This run uses the IHP SG13G2 PDK with a modified .lib file. The gates' delay, capacitance and power values were changed, so the results differ from those of the original IHP SG13G2. The other PDK files (.lef, .gds, wire RC) are unchanged.

File: src/rtl/rng_address_requester.sv
// Initiator for the start/done rng_address handshake: draws a value from a
// Galois LFSR, hands it with the modulus to the responder and captures the result.
module rng_address_requester #(
    parameter logic [15:0] LFSR_INIT      = 16'hACE1,
    parameter int unsigned TIMEOUT_CYCLES = 131071
) (
    input  logic        clock,
    input  logic        rst,
    input  logic        req,
    input  logic [15:0] neighbor_count,
    input  logic        seed_load,
    input  logic [15:0] seed,
    output logic [15:0] which,
    output logic [15:0] betterNeighborCount,
    output logic        start_rng_address,
    input  logic        done_rng_address,
    input  logic [15:0] rng_address,
    output logic [15:0] address,
    output logic        address_valid,
    output logic        timeout_err,
    output logic        done,
    output logic        busy
);

    typedef enum logic [1:0] {
        IDLE,
        ISSUE,
        WAIT,
        DONE
    } state_t;

    localparam logic [16:0] CNT_LAST = 17'(TIMEOUT_CYCLES - 1);
    localparam logic [15:0] TAPS     = 16'hB400;

    state_t      state_q;
    state_t      state_d;
    logic [15:0] lfsr_q;
    logic [15:0] lfsr_d;
    logic [15:0] which_d;
    logic [15:0] bnc_d;
    logic [15:0] addr_d;
    logic        valid_d;
    logic        terr_d;
    logic [16:0] cnt_q;
    logic [16:0] cnt_d;
    logic        resp_q;
    logic        resp_rise;
    logic [15:0] seeded;
    logic [15:0] stepped;

    // A same-cycle seed load feeds the step, so seed+req draws from the new seed
    assign seeded    = !seed_load ? lfsr_q :
                       (seed == 16'h0000) ? LFSR_INIT : seed;
    assign stepped   = {1'b0, seeded[15:1]} ^ (seeded[0] ? TAPS : 16'h0000);
    assign resp_rise = done_rng_address && !resp_q;

    assign start_rng_address = (state_q == ISSUE);
    assign done              = (state_q == DONE);
    assign busy              = (state_q != IDLE);

    always_comb begin
        state_d = state_q;
        lfsr_d  = lfsr_q;
        which_d = which;
        bnc_d   = betterNeighborCount;
        addr_d  = address;
        valid_d = address_valid;
        terr_d  = timeout_err;
        cnt_d   = cnt_q;
        unique case (state_q)
            IDLE: begin
                if (seed_load) begin
                    lfsr_d = seeded;
                end
                if (req) begin
                    valid_d = 1'b0;
                    terr_d  = 1'b0;
                    if (neighbor_count == 16'h0000) begin
                        addr_d  = 16'h0000;
                        state_d = DONE;
                    end else begin
                        lfsr_d  = stepped;
                        which_d = stepped;
                        bnc_d   = neighbor_count;
                        state_d = ISSUE;
                    end
                end
            end
            ISSUE: begin
                cnt_d   = 17'd0;
                state_d = WAIT;
            end
            WAIT: begin
                // A stale high level from the responder never counts as an answer
                if (resp_rise) begin
                    addr_d  = rng_address;
                    valid_d = 1'b1;
                    state_d = DONE;
                end else if (cnt_q == CNT_LAST) begin
                    valid_d = 1'b0;
                    terr_d  = 1'b1;
                    state_d = DONE;
                end else begin
                    cnt_d = cnt_q + 17'd1;
                end
            end
            DONE: begin
                state_d = IDLE;
            end
            default: begin
                state_d = IDLE;
            end
        endcase
    end

    always_ff @(posedge clock) begin
        if (rst) begin
            state_q             <= IDLE;
            lfsr_q              <= LFSR_INIT;
            which               <= 16'h0000;
            betterNeighborCount <= 16'h0000;
            address             <= 16'h0000;
            address_valid       <= 1'b0;
            timeout_err         <= 1'b0;
            cnt_q               <= 17'd0;
            resp_q              <= 1'b0;
        end else begin
            state_q             <= state_d;
            lfsr_q              <= lfsr_d;
            which               <= which_d;
            betterNeighborCount <= bnc_d;
            address             <= addr_d;
            address_valid       <= valid_d;
            timeout_err         <= terr_d;
            cnt_q               <= cnt_d;
            resp_q              <= done_rng_address;
        end
    end

endmodule

File: config.mk
export PLATFORM = ihp-sg13g2
export DESIGN_NAME = rng_address_requester
export DESIGN_NICKNAME = d
export VERILOG_FILES = /design/src/rtl/rng_address_requester.sv
export SDC_FILE = /design/constraint.sdc
export NUM_CORES = 1
export LEC_CHECK = 0
export BUFFER_PORTS_ARGS = -buffer_cell sg13g2_buf_2
export CAP_MARGIN = 30
export CORE_MARGIN = 20
export CORE_UTILIZATION = 59
export DETAILED_ROUTE_END_ITERATION = 6
export LIB_FILES = /design/modified/sg13g2_stdcell_typ_1p20V_25C.lib
export PLACE_DENSITY = 0.87
export REMOVE_ABC_BUFFERS = 1
export SYNTH_ARGS = -nofsm -noshare
export SYNTH_HDL_FRONTEND = slang
export SYNTH_SLANG_ARGS = --single-unit
File: constraint.sdc
create_clock -name clock -period 3.55 [get_ports clock]
set_input_delay 0.1775 -clock clock [delete_from_list [all_inputs] [get_ports clock]]
set_output_delay 0.1775 -clock clock [all_outputs]
set_load 0.1 [all_outputs]
File: ihp-sg13g2_excerpts/config.mk
# Excerpt of ihp-sg13g2/config.mk
# A value set with ?= is a default, which the design's own settings replace.
export DONT_USE_CELLS += \
sg13g2_lgcp_1 \
sg13g2_sighold \
sg13g2_slgcp_1 \
sg13g2_dfrbp_2
export IO_PLACER_V ?= Metal2
export IO_PLACER_H ?= Metal3
export CORE_MARGIN ?= 17.5
export PLACE_DENSITY ?= 0.65
export MIN_ROUTING_LAYER    ?= Metal2
export MAX_ROUTING_LAYER    ?= Metal5
File: ihp-sg13g2_excerpts/tech.lef
# Excerpt of ihp-sg13g2/lef/sg13g2_tech.lef
LAYER Metal2
  TYPE ROUTING ;
  DIRECTION VERTICAL ;
  PITCH 0.48 ;
  WIDTH 0.20 ;
END Metal2
LAYER Metal3
  TYPE ROUTING ;
  DIRECTION HORIZONTAL ;
  PITCH 0.42 ;
  WIDTH 0.20 ;
END Metal3
LAYER Metal4
  TYPE ROUTING ;
  DIRECTION VERTICAL ;
  PITCH 0.48 ;
  WIDTH 0.20 ;
END Metal4
LAYER Metal5
  TYPE ROUTING ;
  DIRECTION HORIZONTAL ;
  PITCH 0.42 ;
  WIDTH 0.20 ;
END Metal5
# Excerpt of ihp-sg13g2/lef/sg13g2_stdcell.lef
SITE CoreSite
  CLASS CORE ;
  SIZE 0.48 BY 3.78 ;
END CoreSite
File: ihp-sg13g2_excerpts/setRC.tcl
# Excerpt of ihp-sg13g2/setRC.tcl
# Resistance in kohm and capacitance in pF, per um of wire. Final timing uses extracted values instead.
set_layer_rc -layer Metal2 -resistance 2.53519E-03 -capacitance 1.69121E-04
set_layer_rc -layer Metal3 -resistance 1.54329E-03 -capacitance 1.82832E-04
set_layer_rc -layer Metal4 -resistance 6.31424E-04 -capacitance 1.66454E-04
set_layer_rc -layer Metal5 -resistance 6.84051E-04 -capacitance 8.57431E-05
set_wire_rc -signal -resistance 2.07259E-03 -capacitance 1.73072E-04
set_wire_rc -clock -resistance 2.48603E-03 -capacitance 1.44812E-04
File: ihp-sg13g2_excerpts/modified/cells.lib
/* Modified .lib (not the original IHP SG13G2 values) */
/* Excerpt of the modified library that the flow read. Cells: for some kinds of gate, the type with
   the most instances after synthesis of run 1. It also covers part of the worst setup path after
   synthesis of run 1. Some of that path's arcs have their delay table, with only the index points
   near the path's slews and loads. Where several tables fit an arc's edges, the slowest sets its
   delay; tables that set no delay on this path are left out. The other tables are samples, cut to
   their first index points. Other cells, attributes and tables are omitted. */
/* /design/modified/sg13g2_stdcell_typ_1p20V_25C.lib (modified) */
library (sg13g2_stdcell_typ_1p20V_25C) {
  delay_model : table_lookup;
  capacitive_load_unit (1,pf);
  leakage_power_unit : "1pW";
  time_unit : "1ns";
  voltage_unit : "1V";
  nom_voltage : 1.2;
  power_lut_template (POWER_7x7ds1) {
    variable_1 : input_transition_time;
    variable_2 : total_output_net_capacitance;
  }
  lu_table_template (TIMING_DELAY_7x7ds1) {
    variable_1 : input_net_transition;
    variable_2 : total_output_net_capacitance;
  }
  power_lut_template (passive_POWER_7x1ds1) {
    variable_1 : input_transition_time;
  }
  cell (sg13g2_a21oi_1) {
    area : 9.072;
    cell_leakage_power : 105.319;
    pin (Y) {
      direction : "output";
      function : "!((A1*A2)+B1)";
      internal_power () {
        related_pin : "B1";
        rise_power (POWER_7x7ds1) {
          index_1 ("0.0186, 0.0966, 0.174");
          index_2 ("0.001, 0.0234");
          values ( \
            "0.00149925, 0.00179838", \
            "0.00145951, 0.00163201", \
            "0.00156246, 0.00158083" \
          );
        }
      }
    }
    pin (A1) {
      direction : "input";
      capacitance : 0.0030742;
    }
    pin (A2) {
      direction : "input";
      capacitance : 0.00311048;
    }
    pin (B1) {
      direction : "input";
      capacitance : 0.00293586;
    }
  }
  cell (sg13g2_a21oi_2) {
    area : 14.5152;
    pin (Y) {
      direction : "output";
      function : "!((A1*A2)+B1)";
      timing () {
        related_pin : "B1";
        timing_sense : negative_unate;
        timing_type : combinational;
        when : "(A1 * !A2)";
        cell_fall (TIMING_DELAY_7x7ds1) {
          index_1 ("0.3294, 0.6408");
          index_2 ("0.001, 0.0468");
          values ( \
            "0.102765, 0.339608", \
            "0.130319, 0.464292" \
          );
        }
      }
    }
    pin (A1) {
      direction : "input";
      capacitance : 0.0059293;
    }
    pin (A2) {
      direction : "input";
      capacitance : 0.00620189;
    }
    pin (B1) {
      direction : "input";
      capacitance : 0.00575291;
    }
  }
  cell (sg13g2_and2_1) {
    area : 9.072;
    cell_leakage_power : 134.858;
    pin (X) {
      direction : "output";
      function : "(A*B)";
      timing () {
        related_pin : "A";
        timing_sense : positive_unate;
        timing_type : combinational;
        cell_rise (TIMING_DELAY_7x7ds1) {
          index_1 ("0.0186, 0.0966, 0.174");
          index_2 ("0.001, 0.0234");
          values ( \
            "0.0881757, 0.179659", \
            "0.130988, 0.223766", \
            "0.159083, 0.252959" \
          );
        }
      }
    }
    pin (A) {
      direction : "input";
      capacitance : 0.00287309;
    }
    pin (B) {
      direction : "input";
      capacitance : 0.00286582;
    }
  }
  cell (sg13g2_buf_1) {
    area : 7.2576;
    cell_leakage_power : 84.9441;
    pin (X) {
      direction : "output";
      function : "A";
    }
    pin (A) {
      direction : "input";
      capacitance : 0.00294241;
    }
  }
  cell (sg13g2_buf_2) {
    area : 9.072;
    pin (X) {
      direction : "output";
      function : "A";
      timing () {
        related_pin : "A";
        timing_sense : positive_unate;
        timing_type : combinational;
        cell_fall (TIMING_DELAY_7x7ds1) {
          index_1 ("0.0186, 0.0966, 0.174");
          index_2 ("0.001, 0.0468");
          values ( \
            "0.0586058, 0.117665", \
            "0.0934356, 0.153743", \
            "0.116335, 0.178471" \
          );
        }
      }
    }
    pin (A) {
      direction : "input";
      capacitance : 0.00340504;
    }
  }
  cell (sg13g2_dfrbpq_1) {
    area : 48.9888;
    cell_leakage_power : 571.778;
    pin (Q) {
      direction : "output";
      function : "IQ";
      timing () {
        related_pin : "CLK";
        timing_sense : non_unate;
        timing_type : rising_edge;
        cell_rise (TIMING_DELAY_7x7ds1) {
          index_1 ("0.0186, 0.0966");
          index_2 ("0.001, 0.0234, 0.039");
          values ( \
            "0.154749, 0.21934, 0.262223", \
            "0.191944, 0.257105, 0.300103" \
          );
        }
      }
    }
    pin (CLK) {
      direction : "input";
      capacitance : 0.00310204;
      internal_power () {
        rise_power (passive_POWER_7x1ds1) {
          index_1 ("0.0186, 0.0966");
          values ( \
            "0.0086165, 0.00831519" \
          );
        }
      }
    }
    pin (D) {
      direction : "input";
      capacitance : 0.00158997;
    }
    pin (RESET_B) {
      direction : "input";
      capacitance : 0.00569706;
    }
    ff (IQ,IQN) {
      clear : "RESET_B'";
      clocked_on : "CLK";
      next_state : "D";
    }
  }
  cell (sg13g2_inv_1) {
    area : 5.4432;
    cell_leakage_power : 59.853;
    pin (Y) {
      direction : "output";
      function : "!(A)";
    }
    pin (A) {
      direction : "input";
      capacitance : 0.00252336;
    }
  }
  cell (sg13g2_inv_2) {
    area : 7.2576;
    pin (Y) {
      direction : "output";
      function : "!(A)";
      timing () {
        related_pin : "A";
        timing_sense : negative_unate;
        timing_type : combinational;
        cell_rise (TIMING_DELAY_7x7ds1) {
          index_1 ("0.0186, 0.0966, 0.174");
          index_2 ("0.078, 0.1296, 0.216");
          values ( \
            "0.218109, 0.340276, 0.544491", \
            "0.293602, 0.416284, 0.620581", \
            "0.359928, 0.487735, 0.6932" \
          );
        }
      }
    }
    pin (A) {
      direction : "input";
      capacitance : 0.00499389;
    }
  }
  cell (sg13g2_mux2_1) {
    area : 18.144;
    cell_leakage_power : 364.582;
    pin (X) {
      direction : "output";
      function : "(!S*A0)+(S*A1)";
      timing () {
        related_pin : "A0";
        timing_sense : positive_unate;
        timing_type : combinational;
        cell_rise (TIMING_DELAY_7x7ds1) {
          index_1 ("0.0186, 0.0966, 0.174");
          index_2 ("0.001, 0.0234");
          values ( \
            "0.0902045, 0.170837", \
            "0.130753, 0.211765", \
            "0.158346, 0.240378" \
          );
        }
      }
    }
    pin (A0) {
      direction : "input";
      capacitance : 0.00261372;
    }
    pin (A1) {
      direction : "input";
      capacitance : 0.00271153;
    }
    pin (S) {
      direction : "input";
      capacitance : 0.00474729;
    }
  }
  cell (sg13g2_nand2_1) {
    area : 7.2576;
    cell_leakage_power : 90.1826;
    pin (Y) {
      direction : "output";
      function : "!(A*B)";
      internal_power () {
        related_pin : "B";
        rise_power (POWER_7x7ds1) {
          index_1 ("0.0186, 0.0966");
          index_2 ("0.001, 0.0234, 0.039");
          values ( \
            "0.00199488, 0.00214576, 0.00212052", \
            "0.00183887, 0.00200654, 0.00201186" \
          );
        }
      }
    }
    pin (A) {
      direction : "input";
      capacitance : 0.0031168;
    }
    pin (B) {
      direction : "input";
      capacitance : 0.00321637;
    }
  }
  cell (sg13g2_nand2b_1) {
    area : 9.072;
    pin (Y) {
      direction : "output";
      function : "!(!A_N*B)";
      timing () {
        related_pin : "B";
        timing_sense : negative_unate;
        timing_type : combinational;
        cell_fall (TIMING_DELAY_7x7ds1) {
          index_1 ("0.0186, 0.0966, 0.174");
          index_2 ("0.001, 0.0234");
          values ( \
            "0.0355841, 0.124556", \
            "0.057499, 0.157888", \
            "0.0709003, 0.186901" \
          );
        }
      }
    }
    pin (A_N) {
      direction : "input";
      capacitance : 0.00242155;
    }
    pin (B) {
      direction : "input";
      capacitance : 0.0032674;
    }
  }
  cell (sg13g2_nor2_1) {
    area : 7.2576;
    cell_leakage_power : 65.5096;
    pin (Y) {
      direction : "output";
      function : "!(A+B)";
      timing () {
        related_pin : "B";
        timing_sense : negative_unate;
        timing_type : combinational;
        cell_fall (TIMING_DELAY_7x7ds1) {
          index_1 ("0.0966, 0.174");
          index_2 ("0.001, 0.0234");
          values ( \
            "0.0483801, 0.134155", \
            "0.0610888, 0.172656" \
          );
        }
      }
    }
    pin (A) {
      direction : "input";
      capacitance : 0.00276702;
    }
    pin (B) {
      direction : "input";
      capacitance : 0.00265634;
    }
  }
  cell (sg13g2_o21ai_1) {
    area : 9.072;
    cell_leakage_power : 119.042;
    pin (Y) {
      direction : "output";
      function : "!((A1+A2)*B1)";
      timing () {
        related_pin : "A1";
        timing_sense : negative_unate;
        timing_type : combinational;
        cell_rise (TIMING_DELAY_7x7ds1) {
          index_1 ("0.0186, 0.0966");
          index_2 ("0.001, 0.0234, 0.039");
          values ( \
            "0.0668415, 0.223627, 0.330984", \
            "0.0953483, 0.256032, 0.363672" \
          );
        }
      }
    }
    pin (A1) {
      direction : "input";
      capacitance : 0.0034727;
    }
    pin (A2) {
      direction : "input";
      capacitance : 0.00344082;
    }
    pin (B1) {
      direction : "input";
      capacitance : 0.00330592;
    }
  }
  cell (sg13g2_or3_1) {
    area : 12.7008;
    cell_leakage_power : 85.3461;
    pin (X) {
      direction : "output";
      function : "(A+B+C)";
      timing () {
        related_pin : "A";
        timing_sense : positive_unate;
        timing_type : combinational;
        cell_rise (TIMING_DELAY_7x7ds1) {
          index_1 ("0.0186, 0.0966");
          index_2 ("0.001, 0.0234, 0.039");
          values ( \
            "0.0826322, 0.169212, 0.225161", \
            "0.134966, 0.222051, 0.277948" \
          );
        }
      }
    }
    pin (A) {
      direction : "input";
      capacitance : 0.00350221;
    }
    pin (B) {
      direction : "input";
      capacitance : 0.0034123;
    }
    pin (C) {
      direction : "input";
      capacitance : 0.00324416;
    }
  }
  cell (sg13g2_tiehi) {
    area : 7.2576;
    cell_leakage_power : 48.7755;
    pin (L_HI) {
      direction : "output";
      function : "1";
    }
  }
  cell (sg13g2_xnor2_1) {
    area : 14.5152;
    cell_leakage_power : 142.18;
    pin (Y) {
      direction : "output";
      function : "!(A^B)";
      timing () {
        related_pin : "B";
        timing_sense : positive_unate;
        timing_type : combinational;
        when : "A";
        cell_rise (TIMING_DELAY_7x7ds1) {
          index_1 ("0.0966, 0.174, 0.3294, 0.6408");
          index_2 ("0.001, 0.0234, 0.039");
          values ( \
            "0.158523, 0.266486, 0.334751", \
            "0.192253, 0.301628, 0.370221", \
            "0.239896, 0.353217, 0.421479", \
            "0.306247, 0.430153, 0.498706" \
          );
        }
      }
    }
    pin (A) {
      direction : "input";
      capacitance : 0.00562179;
    }
    pin (B) {
      direction : "input";
      capacitance : 0.00508831;
    }
  }
}
(results with the modified .lib)
# The excerpt's cells in the synthesized netlist of run 1
# cell n area_um2
set synth_cells_by_type {}
lappend synth_cells_by_type {nand2_1 104 754.8}
lappend synth_cells_by_type {dfrbpq_1 86 4213.0}
lappend synth_cells_by_type {a21oi_1 65 589.7}
lappend synth_cells_by_type {nor2_1 23 166.9}
lappend synth_cells_by_type {o21ai_1 18 163.3}
lappend synth_cells_by_type {buf_1 17 123.4}
lappend synth_cells_by_type {a21oi_2 15 217.7}
lappend synth_cells_by_type {buf_2 13 117.9}
lappend synth_cells_by_type {inv_1 13 70.8}
lappend synth_cells_by_type {xnor2_1 10 145.2}
lappend synth_cells_by_type {and2_1 9 81.6}
lappend synth_cells_by_type {mux2_1 8 145.2}
lappend synth_cells_by_type {nand2b_1 4 36.3}
lappend synth_cells_by_type {or3_1 3 38.1}
lappend synth_cells_by_type {inv_2 3 21.8}
lappend synth_cells_by_type {tiehi 1 7.3}
lappend synth_cells_by_type {{types not in the excerpt (16)} 99 1106.2}
lappend synth_cells_by_type {{all cells} 491 7999.1}

# Cell delays on the worst setup path before layout of run 1
# No wires, ideal clock.
dict set report synth_launch {
  path_type {reg2reg}
  launch_clk_at_ns 0.0000
}
# cell pins edges input_transition_ns fanout output_load_pF arc_delay_ns t_out_ns
set synth_arcs {}
lappend synth_arcs {dfrbpq_1 {CLK -> Q} {rise -> rise} 0.0000 5 0.0194 0.1988 0.1988}
lappend synth_arcs {nand2b_1 {B -> Y} {rise -> fall} 0.0868 1 0.0034 0.0651 0.2639}
lappend synth_arcs {buf_2 {A -> X} {fall -> fall} 0.0387 8 0.0296 0.1047 0.3686}
lappend synth_arcs {inv_2 {A -> Y} {fall -> rise} 0.0552 6 0.1188 0.3503 0.7189}
lappend synth_arcs {a21oi_2 {B1 -> Y} {rise -> fall} 0.4198 6 0.0153 0.1934 0.9123}
lappend synth_arcs {nor4_1 {D -> Y} {fall -> rise} 0.1846 1 0.0051 0.1882 1.1006}
lappend synth_arcs {xnor2_1 {B -> Y} {rise -> rise} 0.1866 1 0.0027 0.2046 1.3051}
lappend synth_arcs {nor2_1 {B -> Y} {rise -> fall} 0.1281 1 0.0016 0.0561 1.3612}
dict set report synth_path_end {
  arrival_ns 1.3612
  t_required_ns 3.4266
  slack_ns 2.0654
}

(results with the modified .lib)
==> results of run 1 <==
==> per-layer routing <==
metal | part of all wire, % | up-vias | GRT usage, %
Metal5 | 0.18 | - | 0
Metal4 | 2.8 | 6 | 0.209
Metal3 | 42 | 87 | 13.3
Metal2 | 55 | 1782 | 24.6
Metal1 | - | 2092 | -
==> logic make-up after synthesis <==
family,after synthesis
muxes,8
and+or+nand+nor,211
buffers and inverters,53
DFF,86
AOI/OAI and AO/OA,118
other,1
xor gates and xnor gates,14
==> what timing repair did <==
| action | in CTS | in global routing |
|---|---|---|
| hold buffers | 2 | 0 |
| hold endpoints to repair | 3 | 0 |
| gates resized for setup | 0 | 0 |
==> sequential cells by signal (all words and copies together), names as in the netlist <==
name,count
betterNeighborCount,16
address_valid,1
address,16
resp_q,1
state_q,2
timeout_err,1
which,16
lfsr_q,16
cnt_q,17
==> area by class of cell <==
cell class                 count  area [sq um]  area share [%]
clock buffer                  27           483            4.83
inverter                      16          92.5           0.926
tie                           86           624            6.25
multi-input combinational    351          3320            33.2
sequential                    86          4210            42.2
timing repair buffer         145          1260            12.6
==> worst paths after layout <==
| path | slack (ns) | depth (start not counted) | start | end |
|---|---|---|---|---|
| max | 1.65 | 6 | state_q[0]$_SDFFE_PP0P_ | busy |
| min | 0.03 | 3 | neighbor_count[10] | betterNeighborCount[10]$_SDFFE_PP0P_ |
| max reg2reg | 1.69 | 9 | state_q[0]$_SDFFE_PP0P_ | betterNeighborCount[13]$_SDFFE_PP0P_ |
| min reg2reg | 0.33 | 2 | address[13]$_SDFFE_PP0P_ | address[13]$_SDFFE_PP0P_ |
==> critical path: stages (launching register included) <==
cell	delay (ns)
dfrbpq_1	0.23
nor2_2	0.08
buf_1	0.18
inv_2	0.25
buf_1	0.20
buf_1	0.18
buf_2	0.24
==> power by group through the flow <==
stage	sequential [W]	combinational [W]	clock [W]
floorplan	0.00120	0.000120	0
global placement	0.00110	0.000320	0
detailed placement	0.00110	0.000328	0
CTS	0.00109	0.000331	0.000734
global route	0.00110	0.000358	0.000771
finish	0.00109	0.000333	0.000722
==> layout by cell type (no fill, tap or decap), types with 4 or more instances in the layout <==
master,n
a21oi_1,65
a21oi_2,15
a22oi_1,15
and2_1,9
and4_1,5
buf_1,38
buf_2,115
buf_8,16
dfrbpq_1,86
inv_1,13
mux2_1,8
nand2_1,104
nand2b_1,4
nand3_1,31
nand4_1,7
nor2_1,23
nor3_1,7
nor4_1,10
o21ai_1,18
tiehi,86
xnor2_1,10
xor2_1,4
==> per-stage QoR <==
stage	hold WS, ns	cell area (sq um)
2_1_floorplan	0.233	8250
3_3_place_gp	0.320	9470
3_5_place_dp	0.326	9470
4_1_cts	0.0113	9990
5_1_grt	0.0150	9990
6_report	0.0334	9990
==> metrics.yaml, run 1 <==
sta:
  hold_viol: 0
  setup_viol: 0
  slew_headroom_pct: 80.1
  layout_min_cycle_time_ns: 1.90
  drv_slew: 0
  skew_ns: 0.00577
  rsz0062_at_grt: "false"
  finalSetupTns_ns: 0
  fin_crit_sh_pct: 53.6
  clock.fmax_ghz: 0.526
  timing.final.ws_setup_ns: 1.65
  tightest_slew_ns: 0.500
  drv_fanout: 1
finish:
  n_antenna_cell: 0
  final_cells: 711
  fillers: 632
  nets: 756
  fin_util_pct: 75.8
  area_growth_pct: 24.9
  drive_gt1_share_pct: 21.5
route:
  dr_total_vias: 3967
  dr_wl_metal4_um: 463
  wl_um: 16300
  drt-wirelength-per-cell_um: 22.9
  wl_metal3_um: 6810
  drcViolationCount: 0
  wl_metal2_um: 8990
  ant_nets: 0
  vias_per_cell: 5.58
  drtIter0Drc: 245
  drt_first_pass_iters: 4
power:
  seqPwrFrac_pct: 50.9
  max-vdd-ir-drop_v: 0.00437
  swShare_pct: 25.7
  power.density_nw_per_um2: 215
  power_frac_comb_pct: 15.5
  p_switching_w: 0.000553
  p_clk_share_pct: 33.6
  p_int_w: 0.00159
  p_leak_nw: 223
  finalPower_w: 0.00215
yosys:
  yosysTopAreaCellShare_pct: 52.7
  synth_area_leaders: "dfrbpq_1 (53%), nand2_1 (9.4%), a21oi_1 (7.4%), nand3_1 (3.5%), a21oi_2 (2.7%)"
  yosysTopAreaCell: "dfrbpq_1"
  synth_comb_area_leader: "simple AND/OR/NAND/NOR gates"
  synth-main-ff-cell: "dfrbpq_1"
  synth_compound_area_share_pct: 15.0
  synthMuxAreaShare_pct: 1.81
  synth_cells: 491
  avgSynthCellArea_sq_um: 16.3
  ys_warn_count: 1
  synth_seq_cells: 86
  synth_xor_area_share_pct: 2.54
  synthSimpleGateAreaFrac_pct: 22.1
  synth.distinct_cells: 32
  syn_area_sq_um: 8000
  yosysMostFrequentCell: "nand2_1"
  synth_common_cells: "nand2_1 (104), dfrbpq_1 (86), a21oi_1 (65)"
  seq_area_frac_synth_pct: 52.7
grt:
  grt_pass1_vias: 3989
  grt.total_usage_pct: 9.18
  grt_max_degree: 17
  antenna_found_initial: 0
  grt_pass1_wl_um: 25500
  grt_overflow: 0
place:
  preCtsSetupSlack_ns: 1.38
  port_buffers: 105
  placed_cells: 682
  place_congestion: 0.543
  dp_hpwl_um: 13000
floorplan:
  placementRows: 30
  die_w_um: 156
  num_tap_cells: 0
  io_pins: 106
  chipHeight_um: 156
  start_util_pct: 60.7
  die_area_sq_um: 24500
  core_sq_um: 13200
clocking:
  cts.sinks: 86
  h-tree-depth: 4
  cts_tree: "built"
  cts_root_buf: "buf_4"
  numCtsBuffers: 17
  clockBufferDepth: 2
  clock_latency_ns: 0.36
  clkSlewWorstSetupHoldPaths_ns: 0.04
  cts_setup_buffers: 0
status:
  status: "finished with violations"
  failed_checks: "max-fanout violations"
run:
  drv_cap: 0
worst_setup_path:
  path_class: "reg -> out"
  worstSetupStartpointType: "flip-flop"
  end_kind: "output pin"
  cp.required_ns: 3.37
  critPathArrivalTime_ns: 1.72
  critPathMaxFanout: 8
min_path:
  hp-class: "in -> reg"
No activity file was read; power rests on OpenSTA's default activity.
==> inputs of run 2 (changes only) <==
CORE_UTILIZATION = 50   (was 59)
PLACE_DENSITY = 0.79   (was 0.87)
clock period = 1.7 ns   (was 3.55 ns; I/O delays follow)
(results with the modified .lib)
==> run 2 against run 1 <==
Net effect: the flow still finishes with violations (max-fanout violations); design area increased by 6.8%; clock-buffer cell count unchanged; final cell count increased by 6.2%; wire length increased by 5.6%; hold slack improved by 0.018 ns; utilization decreased by 5.9 points; sequential power increased by 110%; non-clock buffer count increased by 44; sequential share of layout area decreased by 2.7 points; register-to-register slack got worse by 1.6 ns; die area increased by 13%; clock skew increased by 0.0038 ns; largest power group unchanged; highest routed layer is now Metal4.
==> metrics.yaml, run 2 (synthesis gave the netlist of run 1 again) <==
status:
  status: "finished with violations"
  failed_checks: "max-fanout violations"
power:
  p_clk_share_pct: 33.1
  p_switching_w: 0.00117
  max-vdd-ir-drop_v: 0.0103
  swShare_pct: 25.6
  power.density_nw_per_um2: 427
  p_int_w: 0.00339
  p_leak_nw: 313
  finalPower_w: 0.00456
  seqPwrFrac_pct: 50.0
  power_frac_comb_pct: 17.0
floorplan:
  num_tap_cells: 0
  die_w_um: 166
  placementRows: 32
  die_area_sq_um: 27700
  core_sq_um: 15300
  start_util_pct: 52.4
  chipHeight_um: 166
  io_pins: 106
sta:
  drv_fanout: 1
  drv_slew: 0
  fin_crit_sh_pct: 92.7
  hold_viol: 0
  slew_headroom_pct: 85.4
  rsz0062_at_grt: "false"
  setup_viol: 0
  skew_ns: 0.00954
  tightest_slew_ns: 0.365
  layout_min_cycle_time_ns: 1.58
  clock.fmax_ghz: 0.635
route:
  wl_um: 17200
  drt_first_pass_iters: 4
  ant_nets: 0
  drtIter0Drc: 294
  drt-wirelength-per-cell_um: 22.8
  drcViolationCount: 0
  dr_total_vias: 4104
  vias_per_cell: 5.44
finish:
  largest-register: "cnt_q"
  final_cells: 755
  n_antenna_cell: 0
  largest_reg_flops: 17
  fillers: 711
  fin_util_pct: 69.9
  layout_common_cells: "buf_2 (117), nand2_1 (104), dfrbpq_1 (86), tiehi (86), a21oi_1 (65)"
  nets: 800
  drive_gt1_share_pct: 21.5
  multi_input_area_sq_um: 3330
  seq_area_sq_um: 4210
  final_common_cell: "buf_2"
  area_growth_pct: 33.4
clocking:
  numCtsBuffers: 17
  clockBufferDepth: 2
  cts_root_buf: "buf_4"
  cts.sinks: 86
  h-tree-depth: 4
  clock_latency_ns: 0.36
  clkSlewWorstSetupHoldPaths_ns: 0.04
  cts_tree: "built"
grt:
  antenna_found_initial: 0
  grt_max_degree: 17
  grt.total_usage_pct: 8.55
  grt_overflow: 0
  grt_pass1_vias: 4254
  grt_pass1_wl_um: 27600
worst_setup_path:
  path_class: "reg -> reg"
  worstSetupStartpointType: "flip-flop"
  reg2reg_depth: 6
  worstReg2RegEnd: "cnt_q[5]$_SDFFE_PP0P_"
  end_kind: "flip-flop"
  cp.required_ns: 1.93
  rrSetupSlack_ns: 0.12
  r2r-start: "cnt_q[5]$_SDFFE_PP0P_"
  critPathArrivalTime_ns: 1.81
  critPathMaxFanout: 8
place:
  placed_cells: 692
  dp_hpwl_um: 13200
  port_buffers: 105
  place_congestion: 0.563
min_path:
  hold_end: "state_q[0]$_SDFFE_PP0P_"
  hp-class: "in -> reg"
  min-delay-start: "req"
  hold_depth: 3
run:
  drv_cap: 0
## run 2: changes by cell type in the layout (fill, tap and decap cells not counted), sizes merged
| cell | before | now |
|---|---|---|
| dlygate4sd3 | 2 | 35 |
| buf | 170 | 181 |
## run 2: what timing repair did
action	in CTS	in global routing
endpoints found under the hold margin	37	0
resized for setup	0	3
setup endpoints to repair	0	24
hold buffers	35	0
setup buffers	0	1
## run 2: power by group through the flow
stage	registers, W	logic [W]	clock network [W]
2_1_floorplan	0.00250	0.000251	0
3_3_place_gp	0.00230	0.000690	0
3_5_place_dp	0.00230	0.000704	0
4_1_cts	0.00228	0.000761	0.00154
5_1_grt	0.00229	0.000833	0.00161
6_report	0.00228	0.000773	0.00151
## run 2: how the worst max path moves through the flow
stage                            start                  endpoint  slack (ns)  depth (start not counted)
3_3_place_gp         neighbor_count[5]   address[9]$_SDFFE_PP0P_        0.09                          8
2_1_floorplan  state_q[0]$_SDFFE_PP0P_    lfsr_q[9]$_SDFFE_PP0P_       -0.22                          5
3_5_place_dp         neighbor_count[5]  address[11]$_SDFFE_PP0P_        0.04                          8
5_1_grt          cnt_q[0]$_SDFFE_PP0P_    cnt_q[11]$_SDFFE_PP0P_        0.02                          5
4_1_cts              neighbor_count[5]  address[11]$_SDFFE_PP0P_        0.04                          9
6_report         cnt_q[5]$_SDFFE_PP0P_     cnt_q[5]$_SDFFE_PP0P_        0.12                          6
## run 2: final cells by class
class	count	area share [%]
clock buffer	27	4.52
inverter	16	0.867
multi-input combinational	351	31.2
sequential	86	39.5
tie	86	5.85
timing repair buffer	189	18.1
## run 2: stage by stage
step | setup slack [ns] | TNS (ns) | hold slack [ns] | area, sq um
after global placement | 0.0882 | 0 | 0.260 | 9580
after CTS | 0.0366 | 0 | 0.0447 | 10600
after floorplan | -0.218 | -0.890 | 0.140 | 8250
final | 0.125 | 0 | 0.0516 | 10700
after detailed placement | 0.0354 | 0 | 0.267 | 9580
after global routing | 0.0225 | 0 | 0.0356 | 10700
## run 2: layer usage
layer	routed length (um)	part of all wire (%)	vias to the layer above	global-route usage, %
Metal5	0	0	-	0
Metal4	627	3.6	0	0.0162
Metal3	7050	41	126	12.6
Metal2	9540	55	1787	22.8
Metal1	-	-	2191	-
## run 2: worst max-delay path: stages, from the launching register on
cell	delay [ns]
dfrbpq_1	0.23
and4_1	0.33
nand4_1	0.20
o21ai_1	0.13
buf_1	0.20
a21oi_2	0.17
mux2_1	0.20
==> inputs of run 3 (changes only) <==
CELL_PAD_IN_SITES_DETAIL_PLACEMENT = 0   (was unset)
CELL_PAD_IN_SITES_GLOBAL_PLACEMENT = 2   (was unset)
CORE_UTILIZATION = 32   (was 50)
PLACE_DENSITY = 0.77   (was 0.79)
(results with the modified .lib)
==> run 3 against run 2 <==
Net effect: the flow still finishes with violations (max-fanout violations); clock-buffer cell count stayed put; critical path type unchanged; sequential power is essentially flat; first-iteration DRC count fell by 36%; register-to-register slack got worse by 0.02 ns; largest power group is now the clock network; critical endpoint is now cnt_q[4]$_SDFFE_PP0P_.
==> metrics.yaml, run 3 (synthesis gave the netlist of run 1 again) <==
status:
  status: "finished with violations"
  failed_checks: "max-fanout violations"
clocking:
  clockBufferDepth: 2
  numCtsBuffers: 17
  clkSlewWorstSetupHoldPaths_ns: 0.03
  cts.sinks: 86
  cts_tree: "built"
  clock_latency_ns: 0.32
  cts_root_buf: "buf_8"
  h-tree-depth: 4
power:
  finalPower_w: 0.00550
  p_leak_nw: 772
  power.density_nw_per_um2: 502
  max-vdd-ir-drop_v: 0.0115
worst_setup_path:
  path_buf_inv: 0
  reg2reg_depth: 5
  cpMaxStageDelayCell: "and4_1"
  cp_slowest_stage_delay_ns: 0.33
  worstReg2RegEnd: "cnt_q[4]$_SDFFE_PP0P_"
  r2r-start: "cnt_q[4]$_SDFFE_PP0P_"
  crit_family: "simple AND/OR/NAND/NOR gates"
  worstSetupStartpointType: "flip-flop"
  cp.required_ns: 1.90
  critPathMaxFanout: 6
  crit_end: "cnt_q[4]$_SDFFE_PP0P_"
  path_cells: "and4_1 -> and4_1 -> a21oi_2 -> o21ai_1 -> mux2_1"
  startpoint: "cnt_q[4]$_SDFFE_PP0P_"
  end_kind: "flip-flop"
  crit_top_cell: "and4_1"
  critPathArrivalTime_ns: 1.80
  rrSetupSlack_ns: 0.11
  path_class: "reg -> reg"
  cp.depth: 5
floorplan:
  core_sq_um: 24500
  placementRows: 41
  die_w_um: 198
  io_pins: 106
  die_area_sq_um: 39200
  chipHeight_um: 198
  num_tap_cells: 0
  start_util_pct: 32.7
place:
  dp_hpwl_um: 14100
  port_buffers: 105
  place_congestion: 0.523
grt:
  antenna_found_initial: 0
  grt_pass1_vias: 4254
  grt_max_degree: 17
  grt_pass1_wl_um: 27500
  grt.total_usage_pct: 6.19
  grt_overflow: 0
sta:
  fin_crit_sh_pct: 93.7
  tightest_slew_ns: 0.330
  clock.fmax_ghz: 0.628
  drv_fanout: 1
  rsz0062_at_grt: "false"
  holdWs_ns: 0.0146
  hold_viol: 0
  drv_slew: 0
  layout_min_cycle_time_ns: 1.59
  slew_headroom_pct: 86.8
  skew_ns: 0.00417
  finalSetupTns_ns: 0
  setup_viol: 0
run:
  drv_cap: 0
finish:
  nets: 799
  final_common_cell: "buf_2"
  largest-register: "cnt_q"
  largest_reg_flops: 17
  drive_gt1_share_pct: 21.4
  layout_common_cells: "buf_2 (122), nand2_1 (104), dfrbpq_1 (86), tiehi (86), a21oi_1 (65)"
  n_antenna_cell: 0
  fin_util_pct: 44.8
  area_growth_pct: 36.9
route:
  wl_metal3_um: 7810
  drt_first_pass_iters: 4
  vias_per_cell: 5.25
  dr_total_vias: 3956
  dr_wl_metal4_um: 139
  wl_metal2_um: 9900
  wl_um: 17900
  drtIter0Drc: 189
  drt-wirelength-per-cell_um: 23.7
  ant_nets: 0
  drcViolationCount: 0
min_path:
  hp-class: "in -> reg"
==> run 3: cell count changes in the layout (fill, tap and decap cells not counted), moves of 3 or more <==
cell           previous run  this run
buf_8                    18         1
buf_2                   117       122
buf_4                     3         0
buf_16                    0        16
dlygate4sd3_1            35        32
==> run 3: final cells by class <==
type | count | area, sq um
Inverter | 16 | 92.5
Multi-Input combinational cell | 351 | 3330
Clock buffer | 27 | 840
Tie cell | 86 | 624
Sequential cell | 86 | 4210
Fill cell | 1500 | 13500
Timing Repair Buffer | 188 | 1860
==> run 3: timing repair <==
action                                  4_1_cts  5_1_grt
setup buffers                                 0        0
resized for setup                             0        1
hold endpoints to repair                     32        0
hold buffers                                 32        0
endpoints found under the setup margin        0       33
==> run 3: how the worst min path moves through the flow <==
stage / end / depth (start not counted) / from / slack (ns)
after floorplan: resp_q$_SDFF_PP0_ / 1 / rst / 0.14
after global placement: resp_q$_SDFF_PP0_ / 2 / done_rng_address / 0.27
after detailed placement: resp_q$_SDFF_PP0_ / 2 / done_rng_address / 0.27
after CTS: betterNeighborCount[13]$_SDFFE_PP0P_ / 3 / neighbor_count[13] / 0.001
after global routing: betterNeighborCount[13]$_SDFFE_PP0P_ / 3 / neighbor_count[13] / 0.004
final: betterNeighborCount[13]$_SDFFE_PP0P_ / 3 / neighbor_count[13] / 0.01
==> run 3: metal layers <==
layer | vias to the layer above | track usage, % | part of all wire, %
Metal1 | 2187 | - | -
Metal2 | 1739 | 15.7 | 55
Metal3 | 30 | 9.76 | 44
Metal4 | 0 | 0 | 0.78
Metal5 | - | 0 | 0
==> run 3: report_power, final <==
group / switching, W / internal [W] / total (W)
registers: 0.0000461 / 0.00224 / 0.00228
clock network: 0.000761 / 0.00170 / 0.00246
logic: 0.000531 / 0.000229 / 0.000761
==> run 3: per-stage QoR <==
| step | instances | setup slack (ns) | area [sq um] |
|---|---|---|---|
| after global routing | 754 | 0.0000584 | 11000 |
| after CTS | 754 | 0.0540 | 10900 |
| final | 754 | 0.108 | 11000 |
| after floorplan | 539 | -0.218 | 8250 |
| after detailed placement | 695 | 0.0839 | 9580 |
| after global placement | 695 | 0.106 | 9580 |
==> run 3: worst min-delay path, cell delays in order <==
cell and delay (ns):
buf_2 0.06, nand2_1 0.03, a21oi_1 0.10
